==> src/rtl/uart_pkg.sv <==
// Shared UART definitions: frame state encoding, parity polarity constants
// and the parity-bit helper used by both transmitter and receiver.
package uart_pkg;

  localparam int DATA_W = 8;

  localparam logic PAR_ODD  = 1'b0;
  localparam logic PAR_EVEN = 1'b1;

  typedef enum logic [2:0] {
    IDLE,
    START,
    DATA,
    PARITY,
    STOP
  } uart_state_e;

  // Value the parity bit must carry for the given data byte and parity type.
  function automatic logic parity_bit(input logic [DATA_W-1:0] data,
                                      input logic              par_typ);
    return (par_typ == PAR_EVEN) ? ^data : ~^data;
  endfunction

endpackage

==> src/rtl/uart_rx_bit_timer.sv <==
// Bit-cell timer: counts k = 0..PRESCALE-1 per cell and flags the mid-cell
// sample point and the cell end. Restart marks the start-detect cycle as k=0.
module uart_rx_bit_timer #(
  parameter int PRESCALE = 1
) (
  input  logic clk,
  input  logic reset,
  input  logic restart,
  output logic sample_stb,
  output logic end_stb
);

  localparam int            CW        = (PRESCALE > 1) ? $clog2(PRESCALE) : 1;
  localparam logic [CW-1:0] MID       = CW'(PRESCALE / 2);
  localparam logic [CW-1:0] LAST      = CW'(PRESCALE - 1);
  localparam logic [CW-1:0] RESTART_K = (PRESCALE == 1) ? '0 : CW'(1);

  logic [CW-1:0] k_q, k_d;

  // The restart cycle itself is k=0, so the counter resumes at k=1.
  always_comb begin
    k_d = k_q;
    if (restart)          k_d = RESTART_K;
    else if (k_q == LAST) k_d = '0;
    else                  k_d = k_q + 1'b1;
  end

  always_ff @(posedge clk) begin
    if (reset) k_q <= '0;
    else       k_q <= k_d;
  end

  assign sample_stb = (k_q == MID);
  assign end_stb    = (k_q == LAST);

endmodule

==> src/rtl/uart_rx.sv <==
// UART receiver: start/data/parity/stop framing sampled at mid-cell, with
// one-cycle pulses for a good byte, a parity error and a stop (framing) error.
module uart_rx
  import uart_pkg::*;
#(
  parameter int PRESCALE = 1
) (
  input  logic              clk,
  input  logic              reset,
  input  logic              RX_IN,
  input  logic              PAR_EN,
  input  logic              PAR_TYP,
  output logic [DATA_W-1:0] P_DATA,
  output logic              DATA_VALID,
  output logic              PAR_ERR,
  output logic              STP_ERR,
  output logic              Busy
);

  localparam int BCW = $clog2(DATA_W);

  uart_state_e       state_q, state_d;
  logic [BCW-1:0]    bit_cnt_q, bit_cnt_d;
  logic [DATA_W-1:0] shift_q, shift_d;
  logic [DATA_W-1:0] p_data_q, p_data_d;
  logic              par_en_q, par_en_d;
  logic              par_typ_q, par_typ_d;
  logic              par_bad_q, par_bad_d;
  logic              dv_q, dv_d;
  logic              pe_q, pe_d;
  logic              se_q, se_d;
  logic              restart, sample_stb, end_stb, frame_err;

  uart_rx_bit_timer #(.PRESCALE(PRESCALE)) u_timer (
    .clk        (clk),
    .reset      (reset),
    .restart    (restart),
    .sample_stb (sample_stb),
    .end_stb    (end_stb)
  );

  assign frame_err = !RX_IN || (par_bad_q && par_en_q);

  always_comb begin
    // NOTE: every combinational output gets a default first, so no path infers a latch.
    state_d   = state_q;
    bit_cnt_d = bit_cnt_q;
    shift_d   = shift_q;
    p_data_d  = p_data_q;
    par_en_d  = par_en_q;
    par_typ_d = par_typ_q;
    par_bad_d = par_bad_q;
    dv_d      = 1'b0;
    pe_d      = 1'b0;
    se_d      = 1'b0;
    restart   = 1'b0;

    unique case (state_q)
      IDLE: begin
        if (!RX_IN) begin
          restart   = 1'b1;
          par_en_d  = PAR_EN;
          par_typ_d = PAR_TYP;
          par_bad_d = 1'b0;
          bit_cnt_d = '0;
          state_d   = (PRESCALE == 1) ? DATA : START;
        end
      end
      START: begin
        if (sample_stb && RX_IN) state_d = IDLE;
        else if (end_stb)        state_d = DATA;
      end
      DATA: begin
        if (sample_stb) shift_d[bit_cnt_q] = RX_IN;
        if (end_stb) begin
          if (bit_cnt_q == BCW'(DATA_W - 1)) begin
            bit_cnt_d = '0;
            state_d   = par_en_q ? PARITY : STOP;
          end else begin
            bit_cnt_d = bit_cnt_q + 1'b1;
          end
        end
      end
      PARITY: begin
        if (sample_stb) par_bad_d = (RX_IN != parity_bit(shift_q, par_typ_q));
        if (end_stb)    state_d   = STOP;
      end
      STOP: begin
        // Leave at the stop sample so a back-to-back start is seen next cycle.
        if (sample_stb) begin
          state_d = IDLE;
          se_d    = !RX_IN;
          pe_d    = par_bad_q && par_en_q;
          if (!frame_err) begin
            p_data_d = shift_q;
            dv_d     = 1'b1;
          end
        end
      end
      default: state_d = IDLE;
    endcase
  end

  always_ff @(posedge clk) begin
    // NOTE: sequential state uses non-blocking assignments only.
    if (reset) begin
      state_q   <= IDLE;
      bit_cnt_q <= '0;
      shift_q   <= '0;
      p_data_q  <= '0;
      par_en_q  <= 1'b0;
      par_typ_q <= 1'b0;
      par_bad_q <= 1'b0;
      dv_q      <= 1'b0;
      pe_q      <= 1'b0;
      se_q      <= 1'b0;
    end else begin
      state_q   <= state_d;
      bit_cnt_q <= bit_cnt_d;
      shift_q   <= shift_d;
      p_data_q  <= p_data_d;
      par_en_q  <= par_en_d;
      par_typ_q <= par_typ_d;
      par_bad_q <= par_bad_d;
      dv_q      <= dv_d;
      pe_q      <= pe_d;
      se_q      <= se_d;
    end
  end

  assign P_DATA     = p_data_q;
  assign DATA_VALID = dv_q;
  assign PAR_ERR    = pe_q;
  assign STP_ERR    = se_q;
  assign Busy       = (state_q != IDLE);

endmodule

==> config.mk <==
export PLATFORM = asap7
export DESIGN_NAME = uart_rx
export DESIGN_NICKNAME = d
export VERILOG_FILES = /design/src/rtl/uart_pkg.sv /design/src/rtl/uart_rx_bit_timer.sv /design/src/rtl/uart_rx.sv
export SDC_FILE = /design/constraint.sdc
export NUM_CORES = 1
export LEC_CHECK = 0
export BUFFER_PORTS_ARGS = -buffer_cell BUFx2_ASAP7_75t_R
export CAP_MARGIN = 20
export CORE_MARGIN = 3
export CORE_UTILIZATION = 58
export CORNER = TC
export DETAILED_ROUTE_END_ITERATION = 10
export PLACE_DENSITY = 0.77
export SYNTH_ARGS = -nofsm -noshare
export SYNTH_HDL_FRONTEND = slang
export SYNTH_SLANG_ARGS = --single-unit
==> constraint.sdc <==
# times in ps, capacitances in fF
create_clock -name clk -period 280 [get_ports clk]
set_clock_uncertainty 10 [all_clocks]
set_input_delay 14 -clock clk [delete_from_list [all_inputs] [get_ports clk]]
set_output_delay 14 -clock clk [all_outputs]
set_load 2 [all_outputs]
==> results of run 1 <==
[cell usage after synthesis, types with 2 or more instances]
library cell / number / share of area [%]
AO21x1: 9 / 3.6
OR3x1: 10 / 4.0
XOR2x2: 2 / 1.5
AND3x1: 13 / 5.2
NOR3x1: 2 / 1.5
OR4x1: 3 / 1.4
BUFx6f: 2 / 1.3
AND2x2: 4 / 1.6
INVx1: 29 / 5.7
AOI211x1: 2 / 1.6
NOR2x1: 4 / 1.6
DFFHQNx1: 29 / 38
OAI21x1: 5 / 2.6
OR2x2: 2 / 0.79
XNOR2x2: 7 / 5.1
NAND2x1: 11 / 4.4
OA21x2: 5 / 2.3
BUFx2: 7 / 2.3
OA211x2: 17 / 9.0
[placed cells by master (no fill, tap or decap), drive strengths merged]
| cell type | instances |
|---|---|
| BUF | 38 |
| INV | 30 |
| DFFHQN | 29 |
| OA211 | 17 |
| AND3 | 13 |
| NAND2 | 12 |
| OR3 | 11 |
| AO21 | 9 |
| XNOR2 | 7 |
| OAI21 | 5 |
| OA21 | 5 |
| NOR2 | 4 |
| AND2 | 4 |
| OR4 | 4 |
| OR2 | 3 |
| NOR3 | 2 |
| XOR2 | 2 |
| AOI211 | 2 |
| AO31 | 1 |
| AO221 | 1 |
| AOI21 | 1 |
| AO22 | 1 |
| AND4 | 1 |
| TIELO | 1 |
[worst register-to-register path: stages, from the launching register on]
cell	delay, ps
DFFHQNx1	72
INVx1	31
OR3x2	49
OR2x6	33
OR4x1	38
OA211x2	36
[worst max path at each step]
stage	to	startpoint	slack, ps
after floorplan	shift_q[6]	state_q[0]	28
after global placement	shift_q[6]	state_q[0]	21
after detailed placement	shift_q[5]	state_q[0]	16
after CTS	shift_q[5]	state_q[0]	12
after global routing	shift_q[5]	state_q[0]	5
final	shift_q[5]	state_q[0]	9
[power breakdown]
part | total, mW | internal (mW) | switching [mW]
sequential | 0.161 | 0.147 | 0.0146
combinational | 0.146 | 0.0748 | 0.0717
clock | 0.0726 | 0.0295 | 0.0431
total | 0.380 | 0.251 | 0.129
[routing by layer]
layer | track usage, % | routed length [um]
M7 | 0 | 0
M6 | 0 | 0
M5 | 1.080 | 13
M4 | 1.301 | 26
M3 | 6.101 | 181
M2 | 7.309 | 165
[logic make-up (layout without fill, tap and decap cells)]
logic type	after synthesis	after routing	share of synthesized area (%)
buf+inv	39	68	9.775
flops	29	29	38.31
simple gates	54	54	23.25
xor+xnor	9	9	6.539
compound gates	42	42	21.93
other cells	1	1	0.1982
[cell type report]
class	instances	area [um^2]
multi-input cells	105	11.42
fillers	199	9.185
flip-flops and latches	29	8.456
repair buffers	31	2.377
inverters	29	1.268
well taps	42	1.225
clock buffers	7	0.5540
clock inverters	1	0.07290
tie cells	1	0.04374
[state kept, by name, summed over array words and instances, names as in the netlist]
name         flops
DATA_VALID       1
PAR_ERR          1
P_DATA           8
STP_ERR          1
bit_cnt_q        3
par_bad_q        1
par_en_q         1
par_typ_q        1
shift_q          8
state_q          3
u_timer.k_q      1
[what timing repair did]
| item | 4_1_cts | 5_1_grt |
|---|---|---|
| hold buffers | 7 | 0 |
| setup endpoints to repair | 0 | 0 |
| setup buffers | 0 | 0 |
| endpoints found under the hold margin | 7 | 0 |
[per-stage QoR]
| stage | utilization, % | total power, mW |
|---|---|---|
| CTS | 73.45 | 0.3812 |
| detailed placement | 70.16 | 0.3112 |
| global route | 73.45 | 0.3939 |
| floorplan | - | 0.2894 |
| global placement | 70.16 | 0.3102 |
| finish | 73.45 | 0.3804 |
==> results.md, run 1 <==
* Status: finished, final reports clean
* P&R area growth vs syn at 15.13%
* Port bufs at 16
* Maximum VDD drop at 0.003215 V
* Top Ports at 17
* Sequential element share of the synthesized area at 38.31%
* Slowest-stage cell, CP: DFFHQNx1
* Seq cells post-synth at 29
* Final nets at 207
* Largest fanout on the critical path at 6
* Final Hold Violating Endpoints at 0
* Crit path launch type: flop
* Buf/Inv on CP at 1
* Worst r2r path cells at 5
* Largest net degree at the start of global routing at 25
* GRT Util Overall at 3.242%
* Async set or reset register ratio after synthesis at 0%
* Ant diodes at 0
* Worst EP required at 317 ps
* Syn Area/Cell at 0.1269 um^2
* Final antenna-violating net count at 0
* Max-slew headroom at 54.38%
* Grt total ovfl at 0
* Final slew viol count at 0
* Fmax at 3691 MHz
* Final worst slack at 9.087 ps
* H-Tree Depth at 2
* # DRC at 0
* Share of cells above drive strength 1 at 40.39%
* Die width at 12.17 um
* Crit Reg-Reg Startpoint: state_q[0]
* R2r setup slk at 9 ps
* Hold WS at 5.405 ps
* Die Span Y at 12.17 um
* Placer Congestion at 0.4974
* TritonRoute pass-1 iters at 4
* Worst min-delay path category: in -> reg
* Non-filler cells, final at 245
* Mapped Area at 22.07 um^2
* Critical Path End Type: flop
* Post-Syn Instances at 174
* Crit path arrival time at 308 ps
* Post-route cell area at 25.41 um^2
* Actual slew at the worst max-slew pin at 146.0 ps
* Root Buffer: BUFx2
* Cts repair resizes at 0
* Unique masters post-synth at 30
* Hold Crit Start: reset
* Yosys warning total at 1
* Reg clk slew, reported paths at 29 ps
* Syn Nets at 179
* # rows at 21
* Largest delay share family, worst path: simple AND/OR/NAND/NOR gates
* Crit-path max cell delay at 72 ps
* Clk buf depth at 2
* Die area at 148.1 um^2
* Minimum clock period at 270.9 ps
* Final setup fails at 0
* WL/cell at 1.576 um
* DR vias at 1533
* Final worst path period share at 96.75%
* Top_reg_cell synth: DFFHQNx1
* Routed Wire Length at 386 um
* Vias per inst at 6.257
* First-pass GRT wire length at 640 um
* Hold Crit Endpoint: bit_cnt_q[0]
* Setup TNS Final at 0 ps
* Max-cap violations at 0
* RSZ-0062 raised after global routing: no
* Dpl ws at 16.28 ps
* TritonCTS clock tree: done
* Starting Density at 63.80%
* Setup CP Type: reg -> reg
* Placed cell area at 24.28 um^2
* Initial DRC Count at 31
* Critical path depth at 5
* Vias in the first global route at 1425
* Inst Count DP at 230
* Sinks on Clock Net at 29
* Critical R2R Capture: shift_q[5]
* Hold path depth at 4
* Dpl hpwl at 298.3 um
* Lkg Pwr at 23.44 nW
* CP Cell Sequence: INVx1, OR3x2, OR2x6, OR4x1, OA211x2
* CTS Buf Count at 5
* PD cells at 14970 mW/mm^2
* Worst-Skew Late Latency at 51 ps
* Core box area at 34.60 um^2
Power figures use the tool's default switching activity.
==> run 2, diff against run 1 <==
--- a/config.mk
+++ b/config.mk
@@ -6,12 +6,11 @@
 export NUM_CORES = 1
 export LEC_CHECK = 0
 export BUFFER_PORTS_ARGS = -buffer_cell BUFx2_ASAP7_75t_R
-export CAP_MARGIN = 20
 export CORE_MARGIN = 3
 export CORE_UTILIZATION = 58
 export CORNER = TC
 export DETAILED_ROUTE_END_ITERATION = 10
-export PLACE_DENSITY = 0.77
+export PLACE_DENSITY = 0.78
 export SYNTH_ARGS = -nofsm -noshare
 export SYNTH_HDL_FRONTEND = slang
 export SYNTH_SLANG_ARGS = --single-unit
==> results.md, run 2 (synthesis gave the netlist of run 1 again) <==
* Initial DRC Count at 45
* Final slew viol count at 0
* Root Buffer: BUFx2
* Actual slew at the worst max-slew pin at 147.3 ps
* DR vias at 1511
* Dpl hpwl at 313.4 um
* Post-CTS Hold Buffers at 4
* Worst EP required at 315 ps
* GRT Util Overall at 3.296%
* Routed Wire Length at 401 um
* # DRC at 0
* CTS Buf Count at 5
* CP Cell Sequence: INVx1, OR3x2, OR2x6, OR4x1, OA211x2
* Sinks on Clock Net at 29
* Dpl ws at 15.90 ps
* Final Hold Violating Endpoints at 0
* Vias per inst at 6.244
* Largest net degree at the start of global routing at 25
* Clk buf depth at 2
* Die width at 12.17 um
* Lkg Pwr at 23.09 nW
* Final antenna-violating net count at 0
* TritonCTS clock tree: done
* Placed cell area at 24.19 um^2
* PD cells at 14910 mW/mm^2
* Vias in the first global route at 1400
* Starting Density at 63.80%
* First-pass GRT wire length at 645 um
* Ant diodes at 0
* Status: finished, final reports clean
* P&R area growth vs syn at 14.07%
* Grt total ovfl at 0
* Worst min-delay path category: in -> reg
* Top Ports at 17
* Slowest-stage cell, CP: DFFHQNx1
* Share of cells above drive strength 1 at 39.50%
* Port bufs at 16
* RSZ-0062 raised after global routing: no
* H-Tree Depth at 2
* Worst-Skew Late Latency at 49 ps
* Die Span Y at 12.17 um
* Crit path arrival time at 305 ps
* Final worst slack at 9.875 ps
* Post-Route Utilization at 72.78%
* Reg clk slew, reported paths at 26 ps
* TritonRoute pass-1 iters at 2
* Buf/Inv on CP at 1
* Most frequent cells in the layout: DFFHQNx1 (29), INVx1 (29), BUFx2 (28), OA211x2 (17), AND3x1 (13)
* Crit-path max cell delay at 71 ps
* Max-cap violations at 0
* Post-route cell area at 25.18 um^2
* # rows at 21
* Setup CP Type: reg -> reg
* Maximum VDD drop at 0.003694 V
* Die area at 148.1 um^2
* Crit path launch type: flop
* Final nets at 205
* Largest delay share family, worst path: simple AND/OR/NAND/NOR gates
* Critical Path End Type: flop
* Minimum clock period at 270.1 ps
* Core box area at 34.60 um^2
* Post-CTS Setup Inserts at 0
* Largest fanout on the critical path at 6
* Placer Congestion at 0.4893
* Final setup fails at 0
* Cts repair resizes at 0
* Max-slew headroom at 53.97%
* Final worst path period share at 96.47%
* WL/cell at 1.657 um
* Fmax at 3702 MHz
* Setup TNS Final at 0 ps
-- run 2: path summary, 6_finish.rpt --
kind                   start         end  slack (ps)  cells after the start
setup / recovery  state_q[0]  shift_q[5]          10                      5
hold / removal         RX_IN     STP_ERR           2                      3
setup reg to reg  state_q[0]  shift_q[5]          10                      5
hold reg to reg    par_bad_q     PAR_ERR          58                      2
-- run 2: area by class of cell --
| type | instances | area [um^2] |
|---|---|---|
| inverter | 29 | 1.268 |
| sequential | 29 | 8.456 |
| multi-input combinational | 105 | 11.42 |
| tie | 1 | 0.04374 |
| tap | 42 | 1.225 |
| clock buffer | 7 | 0.5540 |
| timing repair buffer | 29 | 2.216 |
| fill | 171 | 9.419 |
-- run 2: per-layer routing --
| metal | track usage [%] | wire length (um) | vias to the layer above |
|---|---|---|---|
| M1 | - | - | 632 |
| M2 | 7.254 | 163 | 786 |
| M3 | 6.506 | 191 | 79 |
| M4 | 1.036 | 33 | 14 |
| M5 | 1.188 | 13 | 0 |
| M6 | 0 | 0 | 0 |
| M7 | 0 | 0 | - |
-- run 2: stage by stage --
stage               cells  hold slack, ps  power (mW)
finish                242           2.271      0.3754
global route          242           2.173      0.3893
global placement      229           32.09      0.3097
CTS                   240          0.1380      0.3771
detailed placement    229           32.91      0.3127
floorplan             174           14.20      0.2894
-- run 2: where the power goes --
group          internal [mW]  switching (mW)
Clock                 0.0281          0.0393
Combinational         0.0745          0.0716
Sequential             0.147          0.0151
Total                  0.249           0.126
-- run 2: worst min-delay path, cell delays in order --
cell and delay (ps):
BUFx2 28, INVx1 17, AND3x1 18
==> run 3, diff against run 2 <==
==> constraint.sdc (replaced) <==
# times in ps, capacitances in fF
create_clock -name clk -period 290 [get_ports clk]
set_clock_uncertainty 10 [all_clocks]
set_input_delay 14.5 -clock clk [delete_from_list [all_inputs] [get_ports clk]]
set_output_delay 14.5 -clock clk [all_outputs]
set_load 2 [all_outputs]
==> results.md, run 3 (synthesis gave the netlist of run 1 again) <==
* Status: finished, final reports clean
* Root Buffer: BUFx2
* WL M3 at 175 um
* Initial DRC Count at 19
* Core box area at 34.60 um^2
* Ant diodes at 0
* Placer Congestion at 0.4984
* Critical Path End: shift_q[6]
* Slowest-stage cell, CP: DFFHQNx1
* Die area at 148.1 um^2
* Sequential cell area at 8.456 um^2
* P&R area growth vs syn at 13.61%
* Routed Wire Length at 386 um
* Flop pwr share at 43.2%
* Top Ports at 17
* Most frequent cells in the layout: DFFHQNx1 (29), INVx1 (29), BUFx2 (29), OA211x2 (17), AND3x1 (13)
* Die width at 12.17 um
* Port bufs at 16
* Cell Int Power at 0.2399 mW
* Worst-Skew Late Latency at 50 ps
* M4 wire length at 30 um
* Clock power share at 18.1%
* Final setup fails at 0
* Reg clk slew, reported paths at 26 ps
* Critical Path End Type: flop
* Minimum clock period at 272.1 ps
* Setup CP Type: reg -> reg
* Crit Reg-Reg Startpoint: state_q[0]
* Sw frac at 33.79%
* Largest net degree at the start of global routing at 25
* H-Tree Depth at 2
* RSZ-0062 raised after global routing: no
* # fillers at 181
* Actual slew at the worst max-slew pin at 143.4 ps
* First-pass GRT wire length at 644 um
* Buf/Inv on CP at 1
* Critical R2R Capture: shift_q[6]
* Vias per inst at 6.353
* Grt total ovfl at 0
* Comb power frac at 38.7%
* Clk buf depth at 2
* Final slew viol count at 0
* WL/cell at 1.602 um
* Largest fanout on the critical path at 6
* Worst setup startpoint: state_q[0]
* Crit path launch type: flop
* Multi-input gate area at 11.42 um^2
* R2r setup slk at 18 ps
* Crit path arrival time at 307 ps
* DR top layer: M5
* Final nets at 204
* Critical path depth at 5
* Final worst path period share at 93.83%
* Largest delay share family, worst path: simple AND/OR/NAND/NOR gates
* Worst r2r path cells at 5
* Psw at 0.1225 mW
* Worst min-delay path category: in -> reg
* DR vias at 1531
* Starting Density at 63.80%
* Fmax at 3675 MHz
* Sinks on Clock Net at 29
* CTS Buf Count at 5
* Tot Pwr at 0.3625 mW
* Dpl hpwl at 294.9 um
* Setup TNS Final at 0 ps
* CP Cell Sequence: INVx1, OR3x2, OR2x6, OR4x1, OA211x2
* # rows at 21
* Maximum VDD drop at 0.003103 V
* Max-slew headroom at 55.17%
* TritonRoute pass-1 iters at 2
* # DRC at 0
* GRT Util Overall at 3.288%
* Lkg Pwr at 22.88 nW
* Crit-path max cell delay at 72 ps
* PD cells at 14450 mW/mm^2
* TritonCTS clock tree: done
* Wl on M2 at 166 um
* Vias in the first global route at 1415
* Share of cells above drive strength 1 at 39.20%
* Final antenna-violating net count at 0
* Final Hold Violating Endpoints at 0
* Die Span Y at 12.17 um
* Max-cap violations at 0
* Post-CTS Setup Inserts at 0
* Worst EP required at 325 ps
[run 3: changes by cell type in the layout (fill, tap and decap cells not counted)]
cell,delta
BUFx3,-2
BUFx2,+1
[run 3: how the worst min path moves through the flow]
stage                  from           end  cells after the start
floorplan             RX_IN       STP_ERR                      2
global placement      reset  bit_cnt_q[0]                      2
detailed placement    reset    state_q[1]                      2
CTS                 PAR_TYP     par_typ_q                      3
global route          reset     par_bad_q                      4
finish                reset     par_bad_q                      4
[run 3: area by class of cell]
class | instances | area share, %
sequential | 29 | 33.72
multi-input combinational | 105 | 45.52
timing repair buffer | 28 | 8.430
clock buffer | 7 | 2.209
tie | 1 | 0.1744
tap | 42 | 4.884
inverter | 29 | 5.058
[run 3: routing by layer]
metal / track usage [%] / up-vias
M7: 0 / -
M6: 0 / 0
M1: - / 630
M4: 1.354 / 13
M3: 5.857 / 75
M5: 1.296 / 0
M2: 7.593 / 813
[run 3: stage by stage]
stage          utilization [%]  cells  instance area (um^2)  setup WS [ps]  hold slack, ps
3_3_place_gp             69.41    227                 24.01          31.80           32.32
6_report                 72.48    241                 25.08          17.90           8.581
3_5_place_dp             69.41    227                 24.01          25.33           32.82
4_1_cts                  72.27    240                 25.00          20.04          0.2029
2_1_floorplan                -    174                 22.07          37.65           14.70
5_1_grt                  72.48    241                 25.08          13.63           5.919
[run 3: what timing repair did]
action | CTS | global route
endpoints found under the hold margin | 7 | 1
hold buffers | 6 | 1
resized for setup | 0 | 0
[run 3: power by group through the flow]
stage | clock [mW] | combinational [mW] | sequential, mW
finish | 0.0658 | 0.140 | 0.156
CTS | 0.0666 | 0.140 | 0.156
floorplan | 0 | 0.123 | 0.156
detailed placement | 0 | 0.138 | 0.162
global placement | 0 | 0.137 | 0.161
global route | 0.0718 | 0.147 | 0.157
[run 3: worst reg2reg max path, stage delays in order (launching register included)]
cell and delay, ps:
DFFHQNx1 72, INVx1 31, OR3x2 48, OR2x6 33, OR4x1 38, OA211x2 36
